## config.mk

```make
export PLATFORM = ihp-sg13g2
export DESIGN_NAME = neurorisc_lif_neuron
export DESIGN_NICKNAME = d
export VERILOG_FILES = /design/src/rtl/neurorisc_pkg.sv /design/src/rtl/neurorisc_sat_add32.sv /design/src/rtl/neurorisc_lif_neuron.sv
export SDC_FILE = /design/constraint.sdc
export NUM_CORES = 1
export LEC_CHECK = 0
export BUFFER_PORTS_ARGS = -buffer_cell sg13g2_buf_2
export CORE_UTILIZATION = 62
export CTS_BUF_LIST = sg13g2_buf_8
export CTS_CLUSTER_DIAMETER = 30
export DETAILED_ROUTE_END_ITERATION = 12
export HOLD_SLACK_MARGIN = 0.15
export PLACE_DENSITY = 0.88
export SETUP_SLACK_MARGIN = 0.4
export SYNTH_ARGS = -nofsm -noshare
export SYNTH_HDL_FRONTEND = slang
export SYNTH_SLANG_ARGS = --single-unit
```

## constraint.sdc

```tcl
create_clock -name clk -period 4.9 [get_ports clk]
set_input_delay 0.245 -clock clk [delete_from_list [all_inputs] [get_ports clk]]
set_output_delay 0.245 -clock clk [all_outputs]
set_load 0.02 [all_outputs]
```

## src/rtl/neurorisc_pkg.sv

```systemverilog
// Shared types and defaults for the leaky integrate-and-fire neuron.
// Latency: n/a (types, constants and a width helper only).
// Backpressure: n/a.
//
// Contents: FSM state enum, latched weight bundle, weight width,
// default neuron parameters, refractory counter width helper.
package neurorisc_pkg;

  localparam int WEIGHT_W = 32;

  localparam logic [WEIGHT_W-1:0] DEF_THRESHOLD    = 32'd100;
  localparam int                  DEF_LEAK_SHIFT   = 4;
  localparam int                  DEF_REFRAC_TICKS = 2;
  localparam logic [WEIGHT_W-1:0] DEF_V_RESET      = 32'd0;

  typedef enum logic [2:0] {
    ST_IDLE = 3'd0,
    ST_ACC0 = 3'd1,
    ST_ACC1 = 3'd2,
    ST_ACC2 = 3'd3,
    ST_ACC3 = 3'd4,
    ST_LEAK = 3'd5,
    ST_CMP  = 3'd6
  } lif_state_e;

  // Synaptic weights captured on the accepted tick.
  typedef struct packed {
    logic [WEIGHT_W-1:0] a;
    logic [WEIGHT_W-1:0] b;
    logic [WEIGHT_W-1:0] c;
    logic [WEIGHT_W-1:0] d;
  } weights_t;

  // Counter width able to hold 0..ticks, never narrower than one bit so
  // a zero-length refractory period still elaborates a legal register.
  function automatic int refrac_cnt_w(input int ticks);
    int w;
    w = $clog2(ticks + 1);
    return (w < 1) ? 1 : w;
  endfunction

endpackage

```

## src/rtl/neurorisc_sat_add32.sv

```systemverilog
// Unsigned 32-bit adder that clamps to all-ones instead of wrapping.
// Latency: combinational.
// Backpressure: none.
//
// Ports: a_i, b_i - operands; sum_o - saturated sum.
module neurorisc_sat_add32
  import neurorisc_pkg::*;
(
  input  logic [WEIGHT_W-1:0] a_i,
  input  logic [WEIGHT_W-1:0] b_i,
  output logic [WEIGHT_W-1:0] sum_o
);

  // One extra bit catches the carry-out that signals overflow.
  logic [WEIGHT_W:0] raw_sum;

  assign raw_sum = {1'b0, a_i} + {1'b0, b_i};
  assign sum_o   = raw_sum[WEIGHT_W] ? '1 : raw_sum[WEIGHT_W-1:0];

endmodule

```

## src/rtl/neurorisc_lif_neuron.sv

```systemverilog
// Leaky integrate-and-fire neuron: four weighted inputs, leak, threshold fire.
// Latency: tick at edge N -> membrane final and spike_out pulse at edge N+6.
// Backpressure: none; ticks arriving while busy are dropped and flagged.
//
// Ports:
//   clk, rst            clock, synchronous active-high reset
//   tick                single-cycle timestep strobe
//   spikeA..spikeD      unsigned synaptic weights, sampled on the accepted tick
//   spike_out           one-cycle fire pulse
//   membrane            current membrane potential
//   busy                timestep in progress
//   tick_overrun        sticky: a tick arrived while busy (cleared by rst only)
module neurorisc_lif_neuron
  import neurorisc_pkg::*;
#(
  parameter logic [WEIGHT_W-1:0] THRESHOLD    = DEF_THRESHOLD,
  parameter int                  LEAK_SHIFT   = DEF_LEAK_SHIFT,
  parameter int                  REFRAC_TICKS = DEF_REFRAC_TICKS,
  parameter logic [WEIGHT_W-1:0] V_RESET      = DEF_V_RESET
) (
  input  logic                clk,
  input  logic                rst,
  input  logic                tick,
  input  logic [WEIGHT_W-1:0] spikeA,
  input  logic [WEIGHT_W-1:0] spikeB,
  input  logic [WEIGHT_W-1:0] spikeC,
  input  logic [WEIGHT_W-1:0] spikeD,
  output logic                spike_out,
  output logic [WEIGHT_W-1:0] membrane,
  output logic                busy,
  output logic                tick_overrun
);

  localparam int REFRAC_W = refrac_cnt_w(REFRAC_TICKS);

  lif_state_e            state_q;
  weights_t              w_q;
  logic [WEIGHT_W-1:0]   v_q;
  logic [REFRAC_W-1:0]   refrac_q;
  logic                  spike_out_q;
  logic                  overrun_q;

  logic [WEIGHT_W-1:0]   add_op_d;
  logic [WEIGHT_W-1:0]   acc_sum_d;
  logic [WEIGHT_W-1:0]   leak_v_d;

  // One accumulate step per ACC state, so a single adder is shared and
  // the operand is chosen by the current state.
  always_comb begin
    add_op_d = '0;
    case (state_q)
      ST_ACC0: add_op_d = w_q.a;
      ST_ACC1: add_op_d = w_q.b;
      ST_ACC2: add_op_d = w_q.c;
      ST_ACC3: add_op_d = w_q.d;
      default: add_op_d = '0;
    endcase
  end

  neurorisc_sat_add32 u_sat_add (
    .a_i   (v_q),
    .b_i   (add_op_d),
    .sum_o (acc_sum_d)
  );

  // Logical shift: v is unsigned, so the leak never exceeds v itself.
  assign leak_v_d = v_q - (v_q >> LEAK_SHIFT);

  always_ff @(posedge clk) begin
    if (rst) begin
      state_q     <= ST_IDLE;
      w_q         <= '0;
      v_q         <= '0;
      refrac_q    <= '0;
      spike_out_q <= 1'b0;
      overrun_q   <= 1'b0;
    end else begin
      // Pulse only lasts the cycle after CMP fires.
      spike_out_q <= 1'b0;

      // Any tick outside IDLE is an overrun; the FSM below ignores it.
      if (tick && (state_q != ST_IDLE)) begin
        overrun_q <= 1'b1;
      end

      case (state_q)
        ST_IDLE: begin
          if (tick) begin
            // During the refractory window the timestep still runs
            // (so leak is applied) but contributes no input.
            if (refrac_q != '0) begin
              w_q      <= '0;
              refrac_q <= refrac_q - REFRAC_W'(1);
            end else begin
              w_q.a <= spikeA;
              w_q.b <= spikeB;
              w_q.c <= spikeC;
              w_q.d <= spikeD;
            end
            state_q <= ST_ACC0;
          end
        end
        ST_ACC0: begin
          v_q     <= acc_sum_d;
          state_q <= ST_ACC1;
        end
        ST_ACC1: begin
          v_q     <= acc_sum_d;
          state_q <= ST_ACC2;
        end
        ST_ACC2: begin
          v_q     <= acc_sum_d;
          state_q <= ST_ACC3;
        end
        ST_ACC3: begin
          v_q     <= acc_sum_d;
          state_q <= ST_LEAK;
        end
        ST_LEAK: begin
          v_q     <= leak_v_d;
          state_q <= ST_CMP;
        end
        ST_CMP: begin
          if (v_q >= THRESHOLD) begin
            spike_out_q <= 1'b1;
            v_q         <= V_RESET;
            refrac_q    <= REFRAC_W'(REFRAC_TICKS);
          end
          state_q <= ST_IDLE;
        end
        default: begin
          state_q <= ST_IDLE;
        end
      endcase
    end
  end

  assign spike_out    = spike_out_q;
  assign membrane     = v_q;
  assign busy         = (state_q != ST_IDLE);
  assign tick_overrun = overrun_q;

endmodule

```

Word level (Yosys, flattened, before mapping)
Index checks and enable logic that the tools add are counted.

Eq/ne operators: 9. Bitwise operators: 1. Magnitude comparators: 1. Muxes and demuxes: 12. Add/sub/neg operators: 3. Reduce and logical (&&, ||, !) cells: 11.

Operators by type and width (number): two-way mux 128 bit (1); one-hot mux 32 bit (4 select lines) (1); one-hot mux 32 bit (3 select lines) (1); two-way mux 32 bit (2); adder 32 x 32 -> 33 bit (1); greater-or-equal comparator 32 x 7 -> 1 bit, second input constant (1); subtractor 32 x 28 -> 32 bit (1); one-hot mux 3 bit (6 select lines) (1); == test 3 bit, second input constant (3); == test 3 x 2 -> 1 bit, second input constant (2); two-way mux 2 bit (3); != test 2 bit, second input constant (3); nonzero test 3 bit (2); one-hot mux 2 bit (2 select lines) (1); AND reduction 2 bit (2); AND reduction 4 bit (1); nonzero test 2 bit (2); OR reduction 4 bit (1); == test 3 x 1 -> 1 bit, second input constant (1); zero test 3 bit (1); two-way mux 3 bit (1); OR reduction 2 bit (1); subtractor 2 x 1 -> 2 bit, second input constant (1); logical AND 1 bit (1); other kinds (2) (2).

Word-level logic and storage cells: 46. Output and inout port bits: 35. Bits in registers: 167.

Longest topological paths before layout
Gate-level depths: netlist of the first run.

Depth in word-level cells: 5. Mapped depth: 19. Gate-level depth less buffers: 14.

By module
A second synthesis of the first run with hierarchy kept.

Cells, all modules: 1559. Area, all modules: 21197.3 µm².

Modules (own cells, without submodules): neurorisc_lif_neuron (area an instance 18022.3 µm², instances 1, cells each 1236); neurorisc_sat_add32 (area an instance 3175.0 µm², instances 1, cells each 323).

Worst setup path after synthesis of the first run
Ideal clock, no wire load.

Path type: register to register. Start point: register state_q[2]. End point: register v_q[29] (netlist: membrane[29]). Arrival: 2183 ps. Data required time: 4776 ps. Path slack: 2593 ps. Stages on the path, launching flop included: 18. Library setup time: 124 ps. Path buffers: 3. Path through: dfrbpq_1 > buf_16 > nor2b_2 > buf_8 > and2_2 > buf_8 > a221oi_1 > o21ai_1 > a221oi_1 > or3_1 > o21ai_1 > nor4_1 > nor4_1 > nor4_2 > a21o_1 > nand4_1 > a21oi_1 > o21ai_1.

Word-level cells in the longest chain between the ends: 5. Elaborated cells between the ends (all ways): 14.

RTL lines: start, declared (line neurorisc_lif_neuron.sv:36) `lif_state_e state_q;`; start signal, assigned (line neurorisc_lif_neuron.sv:71) `state_q <= ST_IDLE;`; start signal, assigned (line neurorisc_lif_neuron.sv:100) `state_q <= ST_ACC0;`; start signal, assigned (line neurorisc_lif_neuron.sv:105) `state_q <= ST_ACC1;`; == test 3 bit, or another cell as far along (line neurorisc_lif_neuron.sv:51, neurorisc_lif_neuron.sv:86); one-hot mux 32 bit (4 select lines) (line neurorisc_lif_neuron.sv:51) `case (state_q)`; adder 32 x 32 -> 33 bit (line neurorisc_sat_add32.sv:17) `assign raw_sum = {1'b0, a_i} + {1'b0, b_i};`; two-way mux 32 bit (line neurorisc_sat_add32.sv:18) `assign sum_o = raw_sum[WEIGHT_W] ? '1 : raw_sum[WEIGHT_W-1:0];`; one-hot mux 32 bit (3 select lines) (line neurorisc_lif_neuron.sv:86) `case (state_q)`; end signal, assigned (line neurorisc_lif_neuron.sv:104) `v_q <= acc_sum_d;`; end signal, assigned (line neurorisc_lif_neuron.sv:108) `v_q <= acc_sum_d;`; end signal, assigned (line neurorisc_lif_neuron.sv:112) `v_q <= acc_sum_d;`; end, declared (line neurorisc_lif_neuron.sv:38) `logic [WEIGHT_W-1:0] v_q;`.

Parallel ways exist; a longest one is shown, timed or not. A chain may end at the register's enable or synchronous reset.

Worst setup path in the final report of the first run
Start point: register state_q[0]. End point: register v_q[4] (netlist: membrane[4]).

Same word-level chain as after synthesis.

==> impl_metrics.json, run 1 <==
{
  "area_delta_synth_final_pct": 26.1,
  "fillers": 1326,
  "p_leak_uw": 0.667,
  "syn_area_um2": 21800,
  "clkLatencyLatePin_ns": 0.31,
  "r2r_setup_slack_ns": 1.02,
  "place_hpwl_mm": 40.5,
  "nWellTaps": 0,
  "layout_commonest_cell": "a21oi_1",
  "failed_checks": "fanout limit",
  "ir_drop_v": 0.00240,
  "drive_above_1_share_pct": 10.5,
  "worstSetupPathType": "reg -> reg",
  "fp-row-count": 49,
  "dp_slack_ns": 1.20,
  "clock-sinks": 167,
  "ys_types": 38,
  "grt_pass1_wl_mm": 95.2,
  "fin_crit_ns": 3.88,
  "end_kind": "flop",
  "maxCapViolations": 0,
  "r2r_cells": 20,
  "grt_overflow": 0,
  "initial_core_util_pct": 62.9,
  "vias": 14369,
  "r2r-start": "state_q[0]",
  "io_pins": 166,
  "dieArea_um2": 49500,
  "core-area_um2": 34700,
  "syn_avg_cell_area_um2": 13.5,
  "final-hold-violation-count": 0,
  "synth_cells": 1611,
  "cp.required_ns": 5.07,
  "post_dp_cell_area_um2": 24300,
  "drc": 0,
  "ys_ff_latch": 167,
  "yosys_warnings": 1,
  "max_freq_mhz": 258,
  "finalSetupViolations": 0,
  "setup_slack_ns": 1.02,
  "endpoint": "membrane[4]",
  "drt_wl_total_mm": 63.4,
  "die_width_um": 222,
  "wl_per_cell_um": 29.7,
  "gp_congestion": 0.553,
  "drtAntennaViolNets": 0,
  "max_slew_margin_pct": 81.7,
  "cts_max_path_buffers": 3,
  "drt_iter0_drc": 1375,
  "yosysSeqAreaShare_pct": 37.5,
  "antennaDiodeCount": 0,
  "tns_ns": 0,
  "cts_tree": "done",
  "cp_data_arrival_time_ns": 4.05,
  "crit_path_start": "state_q[0]",
  "grt_max_degree": 17,
  "htree_levels": 5,
  "r2r_end": "membrane[4]",
  "viasPerCell": 6.73,
  "die_y_um": 222,
  "rsz0062_at_grt": "false",
  "cts_root_buf": "buf_8",
  "grt_pass1_vias": 13577,
  "cts_buffers": 49,
  "cp_max_fo": 8,
  "fin_skew_ns": 0.0183,
  "cts_setup_buffers": 0,
  "dr.pass1.iters": 5,
  "antenna_found_initial": 0,
  "portBuffers": 165,
  "worst_pin_slew_ns": 0.460,
  "clk_pin_slew_ns": 0.03,
  "status": "finished with violations",
  "nNetsFinal": 2262,
  "grt_use_total_pct": 16.7,
  "drv_slew": 0,
  "drv_fanout": 1,
  "hp-class": "in -> reg",
  "period_share_pct": 79.2,
  "postLayoutCellArea_um2": 27500,
  "startpoint_type": "flop",
  "cts_resized": 0,
  "holdBufCountCts": 117,
  "final_cell_mix": "a21oi_1, nand2_1, buf_1, nand3_1",
  "p_per_area_nw_per_um2": 143
}
-- through the flow --
stage          std cells  util, %  hold slack [ns]  total power (uW)
5_1_grt             2136     79.2            0.156              4050
2_1_floorplan       1777        -            0.271              2460
3_5_place_dp        1960     70.1            0.281              2640
4_1_cts             2133     79.1            0.151              3840
6_report            2136     79.2            0.177              3940
3_3_place_gp        1960     70.1            0.276              2610
-- registers in the layout, summed over array words and instances, names as in the netlist --
signal and count:
w_q 128, membrane 32, state_q 3, refrac_q 2, spike_out 1, tick_overrun 1
-- cells in the mapped netlist --
master	n	share of area [%]
a21oi_1	224	9.3
nand2_1	207	6.9
nand3_1	169	7.0
dfrbpq_1	167	38
o21ai_1	127	5.3
buf_1	114	3.8
nor2_1	97	3.2
a22oi_1	57	2.8
nor2b_1	57	2.4
xnor2_1	56	3.7
inv_1	37	0.92
mux2_1	31	2.6
nand2b_1	31	1.3
a21o_1	26	1.5
nor3_1	26	1.1
nor4_1	23	1.1
a221oi_1	20	1.3
and2_1	20	0.83
or2_1	20	0.83
buf_2	19	0.79
nand4_1	13	0.65
buf_8	11	1.2
xor2_1	11	0.73
and3_1	10	0.58
nand3b_1	9	0.52
buf_4	7	0.47
or3_1	7	0.41
a21oi_2	3	0.20
nand2_2	2	0.10
or4_1	2	0.13
and2_2	1	0.050
and4_1	1	0.067
buf_16	1	0.21
inv_2	1	0.033
nor2b_2	1	0.058
nor3_2	1	0.075
nor4_2	1	0.10
tiehi	1	0.033
-- where the power goes --
part	switching [uW]	internal (uW)
sequential	49.8	1960
clock	464	737
combinational	435	290
total	948	2990
-- per-layer routing --
layer / wire length, um / vias to the layer above / GRT usage [%]
Metal1: - / 6634 / -
Metal2: 29600 / 6687 / 41.8
Metal3: 26000 / 1026 / 24.2
Metal4: 7580 / 22 / 2.84
Metal5: 126 / - / 0
-- cell families (layout without fill, tap and decap cells) --
kind of cell	count (synthesis)	after routing	synth area share, %
XOR/XNOR	67	67	4.46
AO/OA/AOI/OAI	457	457	20.5
multiplexers	31	31	2.58
flip-flops	167	167	37.5
buffers and inverters	190	549	7.41
AND/OR/NAND/NOR	698	698	27.5
other	1	167	0.0333
-- area by class of cell --
cell class	count	area [um2]	share of cell area, %
Clock buffer	49	1160	4.21
Tie cell	167	1210	4.41
Inverter	38	209	0.759
Multi-Input combinational cell	1253	12000	43.6
Clock inverter	7	38.1	0.139
Sequential cell	167	8180	29.8
Timing Repair Buffer	455	4690	17.1
-- critical path, cell delays in order, from the launching register on --
cell,delay (ns)
dfrbpq_1,0.28
buf_1,0.28
buf_1,0.20
buf_1,0.22
buf_1,0.26
mux2_1,0.21
a22oi_1,0.12
a21oi_1,0.17
nor3_1,0.17
nand4_1,0.15
nor4_1,0.13
a221oi_1,0.12
o21ai_1,0.23
a21o_1,0.17
a22oi_1,0.09
nor2_1,0.19
buf_1,0.18
buf_1,0.16
buf_1,0.19
o21ai_1,0.12
a21oi_1,0.08
-- how the worst min path moves through the flow --
stage            startpoint      endpoint  slack [ns]  cells after the start
2_1_floorplan        w_q[0]        w_q[0]        0.27                      2
3_3_place_gp   tick_overrun  tick_overrun        0.28                      2
3_5_place_dp   tick_overrun  tick_overrun        0.28                      2
4_1_cts          spikeD[30]       w_q[30]        0.15                      3
5_1_grt          spikeB[27]       w_q[91]        0.16                      3
6_report         spikeD[16]       w_q[16]        0.18                      3
No activity file was read; power rests on OpenSTA's default activity.
==> run 2, diff against run 1 <==
--- a/config.mk
+++ b/config.mk
@@ -6,12 +6,12 @@
 export NUM_CORES = 1
 export LEC_CHECK = 0
 export BUFFER_PORTS_ARGS = -buffer_cell sg13g2_buf_2
-export CORE_UTILIZATION = 62
+export CORE_UTILIZATION = 55
 export CTS_BUF_LIST = sg13g2_buf_8
 export CTS_CLUSTER_DIAMETER = 30
 export DETAILED_ROUTE_END_ITERATION = 12
 export HOLD_SLACK_MARGIN = 0.15
-export PLACE_DENSITY = 0.88
+export PLACE_DENSITY = 0.82
 export SETUP_SLACK_MARGIN = 0.4
 export SYNTH_ARGS = -nofsm -noshare
 export SYNTH_HDL_FRONTEND = slang
==> constraint.sdc (replaced) <==
create_clock -name clk -period 3.2 [get_ports clk]
set_input_delay 0.16 -clock clk [delete_from_list [all_inputs] [get_ports clk]]
set_output_delay 0.16 -clock clk [all_outputs]
set_load 0.02 [all_outputs]
==> run 2 against run 1 <==
Against the previous run: critical path type unchanged; first-iteration DRC count is 17% lower; hold slack better by 0.12 ns; sequential power is 53% higher; utilization is 7.3 points lower; final cell count is 2.2% higher; worst setup slack worse by 0.55 ns; routed wire length is 4.7% lower; maximum frequency is 42% higher; critical path depth is 4 lower; the flow still finishes with violations (fanout limit); highest routed layer unchanged; clock skew is 0.0046 ns lower.
==> impl_metrics.json, run 2 (same netlist as run 1, synthesis figures left out) <==
{
  "status": "finished with violations",
  "failed_checks": "fanout limit",
  "clock-sinks": 167,
  "period_share_pct": 85.4,
  "p_leak_uw": 0.891,
  "cp_data_arrival_time_ns": 2.90,
  "final_cell_mix": "a21oi_1, nand2_1, buf_2, buf_1, nand3_1",
  "p_int_uw": 4610,
  "cts_root_buf": "buf_8",
  "dp_cells": 1972,
  "gp_congestion": 0.558,
  "ir_drop_v": 0.00447,
  "final_cells": 2184,
  "dr.pass1.iters": 5,
  "rsz0062_at_grt": "true",
  "power_frac_comb_pct": 18.8,
  "drt_wl_total_mm": 60.4,
  "portBuffers": 165,
  "drt_iter0_drc": 1143,
  "area_delta_synth_final_pct": 29.0,
  "switchingPower_uw": 1390,
  "largest_reg_flops": 128,
  "die_y_um": 234,
  "maxCapViolations": 0,
  "cts_buffers": 49,
  "hp-class": "reg -> reg",
  "grt_use_total_pct": 14.2,
  "drv_fanout": 1,
  "p_sw_share_pct": 23.1,
  "cts_tree": "done",
  "clkPwrFrac_pct": 29.9,
  "clk_pin_slew_ns": 0.03,
  "worstSetupPathType": "reg -> reg",
  "antennaDiodeCount": 0,
  "viasPerCell": 6.36,
  "max_freq_mhz": 366,
  "io_pins": 166,
  "core-area_um2": 39100,
  "drv_slew": 0,
  "startpoint_type": "flop",
  "drtAntennaViolNets": 0,
  "worst_pin_slew_ns": 0.605,
  "total_power_uw": 6000,
  "die_width_um": 234,
  "grt_pass1_wl_mm": 91.6,
  "top_register": "w_q",
  "grt_pass1_vias": 13447,
  "cp_max_fo": 7,
  "dieArea_um2": 54800,
  "htree_levels": 5,
  "fin_crit_ns": 2.73,
  "fp-row-count": 52,
  "seqPwrFrac_pct": 51.3,
  "clkLatencyLatePin_ns": 0.31,
  "nNetsFinal": 2310,
  "end_kind": "flop",
  "vias": 13880,
  "drive_above_1_share_pct": 12.2,
  "fin_skew_ns": 0.0137,
  "initial_core_util_pct": 55.8,
  "finalSetupViolations": 0,
  "multi_input_area_um2": 12100,
  "final-hold-violation-count": 0,
  "tns_ns": 0,
  "ff_latch_area_um2": 8180,
  "p_per_area_nw_per_um2": 213,
  "grt_overflow": 0,
  "cts_max_path_buffers": 3,
  "grt_max_degree": 17,
  "place_hpwl_mm": 42.5,
  "antenna_found_initial": 0,
  "nWellTaps": 0,
  "cp.required_ns": 3.36,
  "max_slew_margin_pct": 75.9,
  "layout_commonest_cell": "a21oi_1",
  "drc": 0,
  "fillers": 1737,
  "wl_per_cell_um": 27.6
}
-- run 2: cell count changes in the layout (fill, tap and decap cells not counted), sizes merged --
| cell | delta |
|---|---|
| buf | +36 |
| dlygate4sd3 | +12 |
-- run 2: power by group through the flow --
stage / registers (uW) / logic [uW] / clock network, uW
floorplan: 3070 / 703 / 0
global placement: 3100 / 922 / 0
detailed placement: 3100 / 954 / 0
CTS: 3070 / 1060 / 1770
global route: 3090 / 1230 / 1880
finish: 3080 / 1130 / 1790
-- run 2: cell type report --
class,count,share of cell area (%)
clock buffers,49,4.11
clock inverters,7,0.136
inverters,38,0.742
multi-input cells,1253,43.0
flip-flops and latches,167,29.1
tie cells,167,4.31
repair buffers,503,18.6
-- run 2: metal layers --
| layer | GRT usage (%) | vias up | wire (um) |
|---|---|---|---|
| Metal1 | - | 6731 | - |
| Metal2 | 34.4 | 6348 | 28800 |
| Metal3 | 22.0 | 788 | 26000 |
| Metal4 | 2.01 | 13 | 5590 |
| Metal5 | 0 | - | 65 |
-- run 2: worst paths after layout --
kind / startpoint / to / slack [ns] / depth (start not counted)
max: state_q[2] / membrane[27] / 0.47 / 16
min: w_q[71] / w_q[71] / 0.29 / 2
max reg2reg: state_q[2] / membrane[27] / 0.47 / 16
min reg2reg: w_q[71] / w_q[71] / 0.29 / 2
-- run 2: critical path, cell delays in order (launching register included) --
cell	delay, ns
dfrbpq_1	0.24
nor2b_2	0.21
buf_1	0.19
a22oi_1	0.11
a21oi_1	0.16
a21o_1	0.18
nor3_2	0.08
nor4_1	0.24
a221oi_1	0.13
buf_2	0.12
o21ai_1	0.16
a21o_1	0.16
a22oi_1	0.10
nor2_2	0.16
buf_1	0.12
o21ai_1	0.08
a221oi_1	0.12
-- run 2: repair_timing --
action	in CTS	in global routing
setup endpoints to repair	28	32
hold endpoints to repair	132	0
pin swaps	4	20
setup buffers	5	19
gates cloned	0	0
resized for setup	3	27
hold buffers	132	0
-- run 2: per-stage QoR --
stage	cell area [um2]	hold slack, ns	util [%]	setup WS, ns
2_1_floorplan	23000	0.271	-	0.893
3_3_place_gp	24400	0.274	62.5	0.321
3_5_place_dp	24400	0.285	62.5	0.275
4_1_cts	27800	0.293	71.3	0.408
5_1_grt	28100	0.307	72.0	0.343
6_report	28100	0.292	72.0	0.469
==> run 3, diff against run 2 <==
--- a/config.mk
+++ b/config.mk
@@ -10,6 +10,7 @@
 export CTS_BUF_LIST = sg13g2_buf_8
 export CTS_CLUSTER_DIAMETER = 30
 export DETAILED_ROUTE_END_ITERATION = 12
+export GPL_TIMING_DRIVEN = 0
 export HOLD_SLACK_MARGIN = 0.15
 export PLACE_DENSITY = 0.82
 export SETUP_SLACK_MARGIN = 0.4
==> run 3 against run 2 <==
Against the previous run: clock skew down 0.00077 ns; critical endpoint is now w_q[93]; largest cell class unchanged; routed wire length up 25%; sequential share of layout area down 2.1 points; hold slack worse by 0.062 ns; final area up 7.8%; critical path type unchanged; the run still ends with fanout limit unresolved; register-to-register slack worse by 0.23 ns.
==> impl_metrics.json, run 3 (same netlist as run 1, synthesis figures left out) <==
{
  "status": "finished with violations",
  "failed_checks": "fanout limit",
  "core-area_um2": 39100,
  "nWellTaps": 0,
  "cts_tree": "done",
  "final-hold-violation-count": 0,
  "top_register": "w_q",
  "setup_slack_ns": 0.236,
  "antenna_found_initial": 0,
  "wl_metal4_mm": 13.1,
  "wl_metal3_mm": 29.4,
  "drtAntennaViolNets": 0,
  "hp-class": "in -> reg",
  "post_dp_cell_area_um2": 25300,
  "ir_drop_v": 0.00428,
  "cp_slowest_cell": "nand3_1",
  "drc": 0,
  "htree_levels": 5,
  "grt_pass1_wl_mm": 101,
  "largest_reg_flops": 128,
  "crit_path_start": "state_q[2]",
  "die_width_um": 234,
  "fin_crit_ns": 2.96,
  "viasPerCell": 6.87,
  "crit_chain": "buf_16 > buf_16 > buf_2 > buf_8 > buf_2 > buf_4 > buf_1 > buf_1 > nor3_2 > and2_1 > buf_1 > buf_1 > buf_4 > buf_1 > buf_1 > nand3_1 > a21oi_1",
  "cts_max_path_buffers": 3,
  "cts_root_buf": "buf_8",
  "r2r-start": "state_q[2]",
  "rsz0062_at_grt": "true",
  "portBuffers": 164,
  "startpoint_type": "flop",
  "final_cell_mix": "buf_1, a21oi_1, buf_2, nand2_1, nand3_1",
  "worst_pin_slew_ns": 0.419,
  "whs_ns": 0.230,
  "initial_core_util_pct": 55.8,
  "grt_max_degree": 17,
  "tns_ns": 0,
  "vias": 15983,
  "wl_metal2_mm": 33.0,
  "dp_slack_ns": -0.637,
  "p_leak_uw": 0.816,
  "wl_per_cell_um": 32.6,
  "cp.required_ns": 3.35,
  "die_y_um": 234,
  "fin_skew_ns": 0.0129,
  "clkLatencyLatePin_ns": 0.32,
  "p_per_area_nw_per_um2": 207,
  "max_stage_delay_ns": 0.30,
  "layout_commonest_cell": "buf_1",
  "area_delta_synth_final_pct": 39.1,
  "finalSetupViolations": 0,
  "antennaDiodeCount": 0,
  "grt_overflow": 0,
  "cts_buffers": 49,
  "nNetsFinal": 2452,
  "drt_iter0_drc": 1715,
  "fp-row-count": 52,
  "grt_use_total_pct": 16.1,
  "max_freq_mhz": 337,
  "period_share_pct": 92.6,
  "cp_max_fo": 8,
  "crit_top_cell": "buf_1",
  "drv_slew": 0,
  "maxCapViolations": 0,
  "dieArea_um2": 54800,
  "worstSetupPathType": "reg -> reg",
  "postLayoutCellArea_um2": 30300,
  "end_kind": "flop",
  "gp_congestion": 0.563,
  "clk_pin_slew_ns": 0.03,
  "clock-sinks": 167,
  "hp-start": "rst",
  "max_slew_margin_pct": 83.3,
  "grt_pass1_vias": 14155,
  "dr.pass1.iters": 5,
  "drive_above_1_share_pct": 15.7,
  "cp_data_arrival_time_ns": 3.11,
  "io_pins": 166,
  "drt_wl_total_mm": 75.7,
  "drv_fanout": 1,
  "place_hpwl_mm": 48.6
}
-- run 3: what timing repair did --
action,in CTS,in global routing
setup buffers,27,54
cloned,0,0
pin swaps,29,95
resized for setup,65,91
endpoints found under the setup margin,122,85
hold endpoints to repair,130,0
hold buffers,129,0
-- run 3: area by class of cell --
class / instances / area, um2
Inverter: 38 / 209
Buffer: 152 / 1610
Tie cell: 167 / 1210
Clock buffer: 49 / 1160
Clock inverter: 7 / 38.1
Multi-Input combinational cell: 1253 / 12300
Timing Repair Buffer: 493 / 5610
Sequential cell: 167 / 8180
Fill cell: 1524 / 8750
-- run 3: worst paths after layout --
| path | slack, ns | to | depth (start not counted) |
|---|---|---|---|
| max | 0.24 | w_q[93] | 17 |
| min | 0.23 | membrane[29] | 4 |
| max reg2reg | 0.24 | w_q[93] | 17 |
| min reg2reg | 0.30 | w_q[117] | 2 |
-- run 3: per-stage QoR --
| step | cells | util [%] | power (uW) |
|---|---|---|---|
| 4_1_cts | 2264 | 74.5 | 6030 |
| 5_1_grt | 2326 | 77.6 | 6430 |
| 3_5_place_dp | 2052 | 64.7 | 4130 |
| 3_3_place_gp | 1941 | 62.7 | 4040 |
| 2_1_floorplan | 1777 | - | 3770 |
| 6_report | 2326 | 77.6 | 6270 |
-- run 3: power by group --
group | total [uW] | internal (uW) | switching (uW)
clock network | 1860 | 1130 | 728
registers | 3060 | 3000 | 58.7
logic | 1350 | 568 | 778
-- run 3: routing by layer --
layer	part of all wire, %	track usage [%]	vias to the layer above
Metal1	-	-	7036
Metal3	39	23.2	1589
Metal4	17	2.33	37
Metal2	44	40.8	7321
Metal5	0.28	0	-
-- run 3: critical path: cells and delay by family (launching register included) --
family	cells	cell delay, ns
buffers and inverters	13	1.72
and+or+nand+nor	3	0.68
AOI/OAI and AO/OA	1	0.21
DFF	1	0.20
